`src/rtl/prog_loader_pkg.sv`:
```
// prog_loader_pkg: shared types and constants for the instruction-memory loader.
package prog_loader_pkg;

  localparam int unsigned BYTES_PER_WORD = 4;
  localparam int unsigned BYTE_W         = 8;
  localparam int unsigned WORD_W         = BYTES_PER_WORD * BYTE_W;
  localparam int unsigned BCNT_W         = $clog2(BYTES_PER_WORD);

  // StCheck is only reachable when the checksum feature is compiled in.
  typedef enum logic [2:0] {
    StIdle,
    StRecv,
    StWrite,
    StCheck,
    StDone
  } state_e;

endpackage

```
`src/rtl/prog_loader_word_assembler.sv`:
```
// prog_loader_word_assembler: packs accepted stream bytes into a little-endian word.
// Byte k of a word lands in bits [8k+7:8k]. With PROG_LOADER_CHECKSUM_EN defined it also
// keeps a mod-256 running sum of every data byte and compares it to the current byte.
module prog_loader_word_assembler
  import prog_loader_pkg::*;
(
  input  logic              clk,
  input  logic              rst,
  input  logic              clr,
  input  logic              data_xfer,
  input  logic [BYTE_W-1:0] byte_data,
  output logic [WORD_W-1:0] word,
  output logic              word_full
`ifdef PROG_LOADER_CHECKSUM_EN
  ,
  output logic              sum_match
`endif
);

  localparam logic [BCNT_W-1:0] LastByte = BCNT_W'(BYTES_PER_WORD - 1);

  logic [BCNT_W-1:0] bcnt_q;
  logic [WORD_W-1:0] word_q;

  // Byte counter and shift register; new bytes enter at the top so byte 0 ends at the bottom.
  always_ff @(posedge clk) begin
    if (rst) begin
      bcnt_q <= '0;
      word_q <= '0;
    end else if (clr) begin
      bcnt_q <= '0;
    end else if (data_xfer) begin
      bcnt_q <= bcnt_q + 1'b1;
      word_q <= {byte_data, word_q[WORD_W-1:BYTE_W]};
    end
  end

  // Strobe for the transfer that completes a word; the counter wraps to 0 on it.
  assign word_full = data_xfer && (bcnt_q == LastByte);
  assign word      = word_q;

`ifdef PROG_LOADER_CHECKSUM_EN
  logic [BYTE_W-1:0] sum_q;

  // Running checksum of data bytes only; the checksum byte itself is never accumulated.
  always_ff @(posedge clk) begin
    if (rst || clr) begin
      sum_q <= '0;
    end else if (data_xfer) begin
      sum_q <= sum_q + byte_data;
    end
  end

  assign sum_match = (byte_data == sum_q);
`endif

endmodule

```
`src/rtl/prog_loader.sv`:
```
// prog_loader: loads instruction memory from a byte stream over a valid/ready handshake,
// writing 32-bit little-endian words sequentially from address 0 while holding the CPU
// in reset. Optional feature macro: PROG_LOADER_CHECKSUM_EN adds a trailing checksum byte;
// a mismatch sets a sticky err that keeps the CPU in reset until the next start or rst.
module prog_loader
  import prog_loader_pkg::*;
#(
  parameter int unsigned ADDR_W = 10
) (
  input  logic              clk,
  input  logic              rst,
  input  logic              start,
  input  logic [ADDR_W:0]   word_count,
  input  logic              byte_valid,
  input  logic [BYTE_W-1:0] byte_data,
  output logic              byte_ready,
  output logic              imem_we,
  output logic [ADDR_W-1:0] imem_addr,
  output logic [WORD_W-1:0] imem_wdata,
  output logic              cpu_rst,
  output logic              busy,
  output logic              done,
  output logic              err
);

  state_e          state_q;
  logic [ADDR_W:0] words_left_q;
  logic            xfer;
  logic            data_xfer;
  logic            clr;
  logic            word_full;
  logic            last_word;
`ifdef PROG_LOADER_CHECKSUM_EN
  logic            sum_match;
  logic            err_q;
`endif

  // byte_ready is only ever high in RECV/CHECK, so stray valids elsewhere never transfer.
  assign xfer      = byte_valid & byte_ready;
  assign data_xfer = xfer & (state_q == StRecv);
  assign clr       = (state_q == StIdle) & start;
  assign last_word = (words_left_q == (ADDR_W + 1)'(1));

  prog_loader_word_assembler u_asm (
    .clk       (clk),
    .rst       (rst),
    .clr       (clr),
    .data_xfer (data_xfer),
    .byte_data (byte_data),
    .word      (imem_wdata),
    .word_full (word_full)
`ifdef PROG_LOADER_CHECKSUM_EN
    ,
    .sum_match (sum_match)
`endif
  );

  // Session FSM with registered handshake/strobe outputs and the address/word counters.
  always_ff @(posedge clk) begin
    if (rst) begin
      state_q      <= StIdle;
      byte_ready   <= 1'b0;
      imem_we      <= 1'b0;
      done         <= 1'b0;
      imem_addr    <= '0;
      words_left_q <= '0;
`ifdef PROG_LOADER_CHECKSUM_EN
      err_q        <= 1'b0;
`endif
    end else begin
      imem_we <= 1'b0;
      done    <= 1'b0;
      unique case (state_q)
        StIdle: begin
          if (start) begin
            imem_addr    <= '0;
            words_left_q <= word_count;
`ifdef PROG_LOADER_CHECKSUM_EN
            err_q        <= 1'b0;
`endif
            if (word_count == '0) begin
`ifdef PROG_LOADER_CHECKSUM_EN
              state_q    <= StCheck;
              byte_ready <= 1'b1;
`else
              state_q    <= StDone;
              done       <= 1'b1;
`endif
            end else begin
              state_q    <= StRecv;
              byte_ready <= 1'b1;
            end
          end
        end
        StRecv: begin
          if (word_full) begin
            state_q    <= StWrite;
            byte_ready <= 1'b0;
            imem_we    <= 1'b1;
          end
        end
        StWrite: begin
          // Address advances after the write; it can only wrap on the final word.
          imem_addr    <= imem_addr + 1'b1;
          words_left_q <= words_left_q - 1'b1;
          if (last_word) begin
`ifdef PROG_LOADER_CHECKSUM_EN
            state_q    <= StCheck;
            byte_ready <= 1'b1;
`else
            state_q    <= StDone;
            done       <= 1'b1;
`endif
          end else begin
            state_q    <= StRecv;
            byte_ready <= 1'b1;
          end
        end
`ifdef PROG_LOADER_CHECKSUM_EN
        StCheck: begin
          if (xfer) begin
            byte_ready <= 1'b0;
            if (sum_match) begin
              state_q <= StDone;
              done    <= 1'b1;
            end else begin
              state_q <= StIdle;
              err_q   <= 1'b1;
            end
          end
        end
`endif
        StDone: begin
          state_q <= StIdle;
        end
        default: begin
          state_q    <= StIdle;
          byte_ready <= 1'b0;
        end
      endcase
    end
  end

`ifdef PROG_LOADER_CHECKSUM_EN
  assign err = err_q;
`else
  assign err = 1'b0;
`endif

  assign busy    = (state_q != StIdle);
  assign cpu_rst = rst | busy | err;

endmodule

```
`config.mk`:
```
export PLATFORM = ihp-sg13g2
export DESIGN_NAME = prog_loader
export DESIGN_NICKNAME = d
export VERILOG_FILES = /design/src/rtl/prog_loader_pkg.sv /design/src/rtl/prog_loader_word_assembler.sv /design/src/rtl/prog_loader.sv
export SDC_FILE = /design/constraint.sdc
export NUM_CORES = 1
export LEC_CHECK = 0
export CAP_MARGIN = 10
export CORE_MARGIN = 20
export CORE_UTILIZATION = 30
export CTS_BUF_LIST = sg13g2_buf_8
export DETAILED_ROUTE_END_ITERATION = 8
export DONT_BUFFER_PORTS = 1
export GPL_TIMING_DRIVEN = 1
export REMOVE_ABC_BUFFERS = 1
export SYNTH_ARGS = -nofsm -noshare
export SYNTH_HDL_FRONTEND = slang
export SYNTH_HIERARCHICAL = 1
export SYNTH_SLANG_ARGS = --single-unit
```
`constraint.sdc`:
```
create_clock -name clk -period 1.85 [get_ports clk]
set_input_delay 0.185 -clock clk [delete_from_list [all_inputs] [get_ports clk]]
set_output_delay 0.185 -clock clk [all_outputs]
set_load 0.02 [all_outputs]
```
==> results_dict.tcl, run 1 <==
set metrics [dict create \
    fmax_ghz 0.6287 \
    violations "fanout limit" \
    fin_setup_tns_ns 0 \
    nets 444 \
    cts_setup_buffers 0 \
    ff2ff_setup_slack_ns 0.26 \
    clkTransAtPathRegs_ns 0.03 \
    synth.distinct_cells 40 \
    worstMarginPinSlew_ns 0.3442 \
    placed_area_sq_um 6225 \
    portBuffers 0 \
    whs_endpoint "u_asm/word[28]" \
    worst_r2r_endpoint "u_asm/word[7]" \
    synth_compound_area_share_pct 15.93 \
    start_util_pct 30.97 \
    cts_tree "done" \
    ctsHoldBuffers 0 \
    cp-start-kind "flop" \
    fp.dieW_microns 180.1 \
    synth-simple-area-share_pct 26.70 \
    rsz0062_at_grt "no" \
    vias_per_cell 6.175 \
    final_antenna_net_count 0 \
    cts_root_buf "buf_8" \
    layout_common_cells "61 x dfrbpq_1, 61 x tiehi, 44 x nand2_1" \
    power_leakage_uw 0.7974 \
    whs_path_depth 1 \
    n_tap_cell 0 \
    row_count 36 \
    cts_buffers 17 \
    power_per_cell_area_nw_per_um2 455.4 \
    drive_gt1_share_pct 21.09 \
    vdd_drop_max_mv 11.49 \
    via_count 2606 \
    worst_ep_required_time_ns 1.95 \
    end_kind "flop" \
    hold_path_class "in2reg" \
    period_share_pct 85.98 \
    yosysWarnings 4 \
    core_area_sq_um 19010 \
    finalHoldViolCount 0 \
    clk_path_buf_depth 2 \
    dieArea_sq_um 32430 \
    slew_headroom_pct 86.27 \
    drt_iter0_drc 166 \
    crit_arrival_ns 1.69 \
    crit_fanout 8 \
    netlist_instances 344 \
    fin_skew_ns 0.004321 \
    finalSetupViolations 0 \
    overflow 0 \
    finalWirelength_microns 11820 \
    critPathKind "reg2reg" \
    grt_antenna_before_repair 0 \
    synth_comb_area_leader "simple AND/OR/NAND/NOR gates" \
    grt_first_pass_wirelength_microns 18220 \
    fin_crit_ns 1.591 \
    syn_area_sq_um 5886 \
    antenna_cells 0 \
    run_status "finished, violations left" \
    htreeDepth 4 \
    muxShareOfSynthArea_pct 0.3391 \
    cts.sinks 61 \
    fin_area_sq_um 6643 \
    final-max-slew-violation-count 0 \
    hpwl_microns 9023 \
    drc 0 \
    place.gp.congestion 0.5324 \
    synth-xor-area-share_pct 0.7399 \
    grt_pass1_vias 2641 \
    avgSynthCellArea_sq_um 17.11 \
    wl_per_cell_microns 28.02 \
    postCtsResizedCells 0 \
    worstHoldStart "rst" \
    fp.dieH_microns 180.1 \
    cap_violations 0 \
    grt_max_degree 60 \
    clk_latency_ns 0.22 \
    ioPinCount 71 \
    reg2reg_depth 6 \
    drv_fanout 1 \
    r2r_start "state_q[0]" \
    grt_use_total_pct 5.029 \
    area.growth.synth_to_final_pct 12.85 \
    dr.pass1.iters 4 \
    synth_seq_cells 61 \
    seq_area_frac_synth_pct 50.77 \
]
-- layout make-up --
class | count | area [sq um]
tie cells | 62 | 450.0
multi-input cells | 247 | 2573
fillers | 1233 | 12370
flip-flops and latches | 61 | 2988
clock inverters | 3 | 16.33
inverters | 12 | 67.13
clock buffers | 17 | 401.0
repair buffers | 20 | 147.0
-- registers in the layout, indices dropped and copies added (netlist names) --
name,flops
imem_addr,10
state_q,3
imem_we,1
words_left_q,11
done,1
u_asm/bcnt_q,2
byte_ready,1
u_asm/word,32
-- report_power, final --
group	total (uW)	internal, uW	switching [uW]
sequential	1840	1820	21.9
clock	1060	671	392
combinational	123	37.7	85.1
-- how the worst max path moves through the flow --
stage / end / from / cells after the start
2_1_floorplan: u_asm/word[20] / state_q[2] / 5
3_3_place_gp: u_asm/word[24] / state_q[2] / 6
3_5_place_dp: u_asm/word[7] / state_q[0] / 6
4_1_cts: u_asm/word[7] / state_q[0] / 6
5_1_grt: u_asm/word[7] / state_q[0] / 6
6_report: u_asm/word[7] / state_q[0] / 6
-- synth_stat cells (all sizes together) --
cell | number | area [sq um]
a21o | 4 | 50.80
a21oi | 53 | 644.1
a221oi | 4 | 58.06
a22oi | 7 | 75.94
and2 | 4 | 36.29
and3 | 4 | 50.80
and4 | 2 | 29.03
buf | 21 | 235.9
dfrbpq | 61 | 2988
inv | 12 | 67.13
mux2 | 1 | 19.96
nand2 | 75 | 656.8
nand2b | 5 | 45.36
nand3 | 8 | 72.58
nand3b | 4 | 50.80
nand4 | 7 | 76.20
nor2 | 8 | 65.32
nor2b | 4 | 39.92
nor3 | 24 | 225.0
nor4 | 10 | 130.6
o21ai | 12 | 108.9
or2 | 4 | 36.29
or3 | 2 | 27.22
or4 | 2 | 29.03
tiehi | 2 | 14.52
tielo | 1 | 7.258
xnor2 | 2 | 29.03
xor2 | 1 | 14.52
-- cell families after synthesis --
logic type	after synthesis
AOI/OAI and AO/OA	80
xor gates and xnor gates	3
buffers and inverters	33
DFF	61
muxes	1
other	3
and+or+nand+nor	163
-- critical path, cell delays in order (launching register included) --
cell and delay, ns:
dfrbpq_1 0.26, nand2b_1 0.15, nor3_1 0.32, nor2b_2 0.29, buf_1 0.28, nand2_2 0.10, a21oi_2 0.06
-- through the flow --
step	std cells	hold WS (ns)	total power [uW]	utilization (%)	setup WS, ns
global route	422	0.01855	3126	34.95	0.09317
detailed placement	402	0.2663	1974	32.75	0.2601
floorplan	382	0.2349	1938	-	0.2326
finish	422	0.01893	3025	34.95	0.2593
global placement	402	0.2653	1972	32.75	0.3493
CTS	422	0.02639	3052	34.95	0.2508
-- per-layer routing --
| layer | up-vias | track usage, % | wire [microns] | share of wire, % |
|---|---|---|---|---|
| Metal1 | 1335 | - | - | - |
| Metal2 | 1191 | 11.85 | 5453 | 46 |
| Metal3 | 80 | 8.592 | 5795 | 49 |
| Metal4 | 0 | 0.02753 | 576 | 4.9 |
| Metal5 | - | 0 | 0 | 0 |
Note: power is estimated with default switching activity, not from simulation.
==> run 2, diff against run 1 <==
==> constraint.sdc (replaced) <==
create_clock -name clk -period 1.85 [get_ports clk]
set_input_delay 0.0925 -clock clk [delete_from_list [all_inputs] [get_ports clk]]
set_output_delay 0.0925 -clock clk [all_outputs]
set_load 0.02 [all_outputs]
==> results_dict.tcl, run 2 (synthesis gave the netlist of run 1 again) <==
set metrics [dict create \
    run_status "finished, violations left" \
    violations "fanout limit" \
    wl_metal2_microns 5936 \
    fmax_ghz 0.6235 \
    area.growth.synth_to_final_pct 16.77 \
    clkTransAtPathRegs_ns 0.03 \
    worstSetupStartpoint "state_q[0]" \
    htreeDepth 4 \
    dr_wl_metal4_microns 452 \
    fin_setup_tns_ns 0 \
    drive_gt1_share_pct 20.23 \
    start_util_pct 30.97 \
    fp.dieW_microns 180.1 \
    antenna_cells 0 \
    fin_area_sq_um 6873 \
    placed_area_sq_um 6225 \
    finalHoldViolCount 0 \
    place.gp.congestion 0.5324 \
    drt_iter0_drc 137 \
    slew_headroom_pct 86.45 \
    cp_cell_sequence "nand2b_1 > nor3_1 > nor2b_2 > buf_1 > nand2_2 > a21oi_2" \
    layout_common_cells "61 x dfrbpq_1, 61 x tiehi, 44 x nand2_1" \
    cts_root_buf "buf_8" \
    ff2ff_setup_slack_ns 0.25 \
    final_antenna_net_count 0 \
    worst_slack_ns 0.2461 \
    vias_per_cell 6.105 \
    cpPeakStageDelay_ns 0.32 \
    critPathBufInv 1 \
    cp_top_family "simple AND/OR/NAND/NOR gates" \
    dr.pass1.iters 4 \
    n_tap_cell 0 \
    end_kind "flop" \
    final-max-slew-violation-count 0 \
    worst_ep_required_time_ns 1.94 \
    worst_r2r_endpoint "u_asm/word[31]" \
    comb_power_share_pct 5.1 \
    hpwl_microns 9023 \
    cp-start-kind "flop" \
    crit_fanout 8 \
    hold_path_class "in2reg" \
    finalWirelength_microns 12450 \
    grt_antenna_before_repair 0 \
    cap_violations 0 \
    r2r_start "state_q[0]" \
    portBuffers 0 \
    p_switching_uw 520.6 \
    endpoint "u_asm/word[31]" \
    grt_use_total_pct 5.131 \
    drv_fanout 1 \
    worstMarginPinSlew_ns 0.3397 \
    power_per_cell_area_nw_per_um2 445.5 \
    post-place-ws_ns 0.2601 \
    seq_power_share_pct 60.0 \
    fp.dieH_microns 180.1 \
    reg2reg_depth 6 \
    worst-path-stages 6 \
    clk_latency_ns 0.22 \
    rsz0062_at_grt "no" \
    vdd_drop_max_mv 11.48 \
    cts.sinks 61 \
    via_count 2686 \
    overflow 0 \
    fin_skew_ns 0.005194 \
    clk_path_buf_depth 2 \
    ioPinCount 71 \
    cp_slowest_cell "nor3_1" \
    finalSetupViolations 0 \
    grt_max_degree 52 \
    dieArea_sq_um 32430 \
    cts_tree "done" \
    nets 462 \
    grt_pass1_vias 2677 \
    power_leakage_uw 0.7875 \
    wl_metal3_microns 6042 \
    critPathKind "reg2reg" \
    cts_buffers 17 \
    switching_share_pct 17.00 \
    core_area_sq_um 19010 \
    fin_crit_ns 1.604 \
    largest_register_ffs 32 \
    grt_first_pass_wirelength_microns 18600 \
    row_count 36 \
    power_frac_clock_pct 34.8 \
    crit_arrival_ns 1.69 \
    period_share_pct 86.70 \
    wl_per_cell_microns 28.29 \
    postCtsResizedCells 0 \
    internal-power_uw 2540 \
    drc 0 \
]
## run 2: power groups by stage
stage               logic (uW)  registers (uW)  clock network (uW)
CTS                        151            1840                1090
finish                     157            1840                1070
global route               175            1840                1150
detailed placement         120            1850                   0
global placement           120            1850                   0
floorplan                 90.2            1850                   0
## run 2: worst min path at each step
| stage | startpoint | to | slack (ns) | cells after the start |
|---|---|---|---|---|
| floorplan | rst | u_asm/word[0] | 0.14 | 1 |
| global placement | rst | u_asm/word[29] | 0.17 | 1 |
| detailed placement | rst | u_asm/word[29] | 0.17 | 1 |
| CTS | word_count[5] | words_left_q[5] | 0.01 | 2 |
| global route | word_count[5] | words_left_q[5] | 0.01 | 2 |
| finish | word_count[5] | words_left_q[5] | 0.02 | 2 |
## run 2: what timing repair did
item                      4_1_cts  5_1_grt
hold buffers                   11        0
setup buffers                   0        0
hold endpoints to repair       51        0
## run 2: area by class of cell
cell class	instances	area, sq um
clock buffers	17	401.0
clock inverters	3	16.33
fillers	1216	12130
inverters	12	67.13
multi-input cells	247	2573
flip-flops and latches	61	2988
tie cells	62	450.0
repair buffers	38	377.4
## run 2: per-stage QoR
stage	utilization, %	hold slack, ns	total power (uW)	instances
final	36.16	0.01732	3062	440
after global routing	36.16	0.01258	3162	440
after CTS	35.89	0.009700	3083	433
after detailed placement	32.75	0.1738	1974	402
after global placement	32.75	0.1728	1972	402
after floorplan	-	0.1424	1938	382
## run 2: worst register-to-register path, delay by kind of cell (launching register included)
kind / cells / stage delay (ns)
flip-flops: 1 / 0.26
AO/OA/AOI/OAI: 1 / 0.07
buffers and inverters: 1 / 0.28
AND/OR/NAND/NOR: 4 / 0.87
## run 2: layer usage
layer   vias up  global-route usage [%]  part of all wire [%]
Metal1     1376                       -                     -
Metal2     1235                   11.92                    48
Metal3       71                   8.897                    49
Metal4        4                 0.02753                   3.6
Metal5        -                       0                  0.14
==> run 3, diff against run 2 <==
clock period = 1.8 ns   (was 1.85 ns; I/O delays follow)
==> results_dict.tcl, run 3 (synthesis gave the netlist of run 1 again) <==
set metrics [dict create \
    drive_gt1_share_pct 20.32 \
    wl_metal3_microns 5906 \
    post-place-ws_ns 0.3722 \
    end_kind "flop" \
    rsz0062_at_grt "no" \
    clk_path_buf_depth 2 \
    nets 465 \
    finalHoldViolCount 0 \
    wl_per_cell_microns 28.67 \
    fin_crit_ns 1.437 \
    htreeDepth 4 \
    largest_register_ffs 32 \
    wl_metal2_microns 6542 \
    cts_root_buf "buf_8" \
    fin_setup_tns_ns 0 \
    grt_pass1_vias 2607 \
    area.growth.synth_to_final_pct 17.42 \
    critPathKind "reg2reg" \
    vdd_drop_max_mv 8.841 \
    row_count 36 \
    layout_common_cells "61 x dfrbpq_1, 61 x tiehi, 44 x nand2_1" \
    cap_violations 0 \
    ioPinCount 71 \
    fin_hold_ws_ns 0.01180 \
    fp.dieH_microns 180.1 \
    grt_max_degree 53 \
    grt_first_pass_wirelength_microns 18760 \
    n_tap_cell 0 \
    worst_ep_required_time_ns 1.90 \
    portBuffers 0 \
    via_count 2677 \
    dieArea_sq_um 32430 \
    overflow 0 \
    start_util_pct 30.97 \
    power_leakage_uw 0.7842 \
    slew_headroom_pct 87.91 \
    postCtsResizedCells 0 \
    drt_iter0_drc 129 \
    cts.sinks 61 \
    crit_arrival_ns 1.53 \
    run_status "finished, violations left" \
    violations "fanout limit" \
    cp-start-kind "flop" \
    cts_tree "done" \
    fmax_ghz 0.6959 \
    drc 0 \
    period_share_pct 79.83 \
    fin_skew_ns 0.003404 \
    utilization_pct 36.36 \
    drv_fanout 1 \
    final-max-slew-violation-count 0 \
    cts_buffers 17 \
    worstMarginPinSlew_ns 0.3031 \
    finalSetupViolations 0 \
    grt_use_total_pct 5.227 \
    dr.pass1.iters 4 \
    vias_per_cell 6.043 \
    hpwl_microns 9111 \
    antenna_cells 0 \
    clkTransAtPathRegs_ns 0.03 \
    core_area_sq_um 19010 \
    place.gp.congestion 0.5294 \
    dr_wl_metal4_microns 246 \
    hold_path_class "in2reg" \
    worst_slack_ns 0.3630 \
    power_per_cell_area_nw_per_um2 455.2 \
    fp.dieW_microns 180.1 \
    clk_latency_ns 0.22 \
    finalWirelength_microns 12700 \
    final_antenna_net_count 0 \
    crit_fanout 8 \
    grt_antenna_before_repair 0 \
]
[run 3: cell types whose count changed in the layout (fill, tap and decap cells not counted)]
| cell | previous run | this run |
|---|---|---|
| buf_1 | 26 | 28 |
| buf_8 | 17 | 18 |
[run 3: final timing paths]
check | from | end | slack, ns | cells after the start
max | state_q[2] | u_asm/word[29] | 0.36 | 8
min | word_count[5] | words_left_q[5] | 0.01 | 2
max reg2reg | state_q[2] | u_asm/word[29] | 0.36 | 8
min reg2reg | words_left_q[4] | words_left_q[4] | 0.33 | 2
[run 3: routing by layer]
layer   up-vias  share of wire [%]  GRT usage, %
Metal1     1385                  -             -
Metal2     1220                 51         12.87
Metal3       70                 46         8.498
Metal4        2                1.9       0.04129
Metal5        -              0.047             0
[run 3: cell type report]
type	count	area, sq um
inverter	12	67.13
clock buffer	17	401.0
timing repair buffer	41	415.5
fill	1219	12100
multi-input combinational	247	2573
sequential	61	2988
tie	62	450.0
clock inverter	3	16.33
[run 3: stage by stage]
| stage | total power, uW | cells | cell area, sq um |
|---|---|---|---|
| floorplan | 1992 | 382 | 6078 |
| global placement | 2030 | 404 | 6256 |
| detailed placement | 2033 | 404 | 6256 |
| CTS | 3156 | 435 | 6853 |
| global route | 3246 | 443 | 6911 |
| finish | 3146 | 443 | 6911 |
[run 3: report_power, final]
group	switching [uW]	internal, uW
combinational	112	56.1
clock	399	690
sequential	21.4	1870
total	533	2610
[run 3: critical path, stage by stage, from the launching register on]
cell,delay (ns)
dfrbpq_1,0.23
nand2b_1,0.16
nor3_1,0.17
buf_1,0.15
nand2b_1,0.21
buf_1,0.14
buf_1,0.12
nand2_1,0.07
a21oi_2,0.06
[run 3: timing repair]
| action | in CTS | in global routing |
|---|---|---|
| hold endpoints to repair | 52 | 0 |
| setup endpoints to repair | 0 | 0 |
| setup buffers | 0 | 0 |
| hold buffers | 11 | 0 |
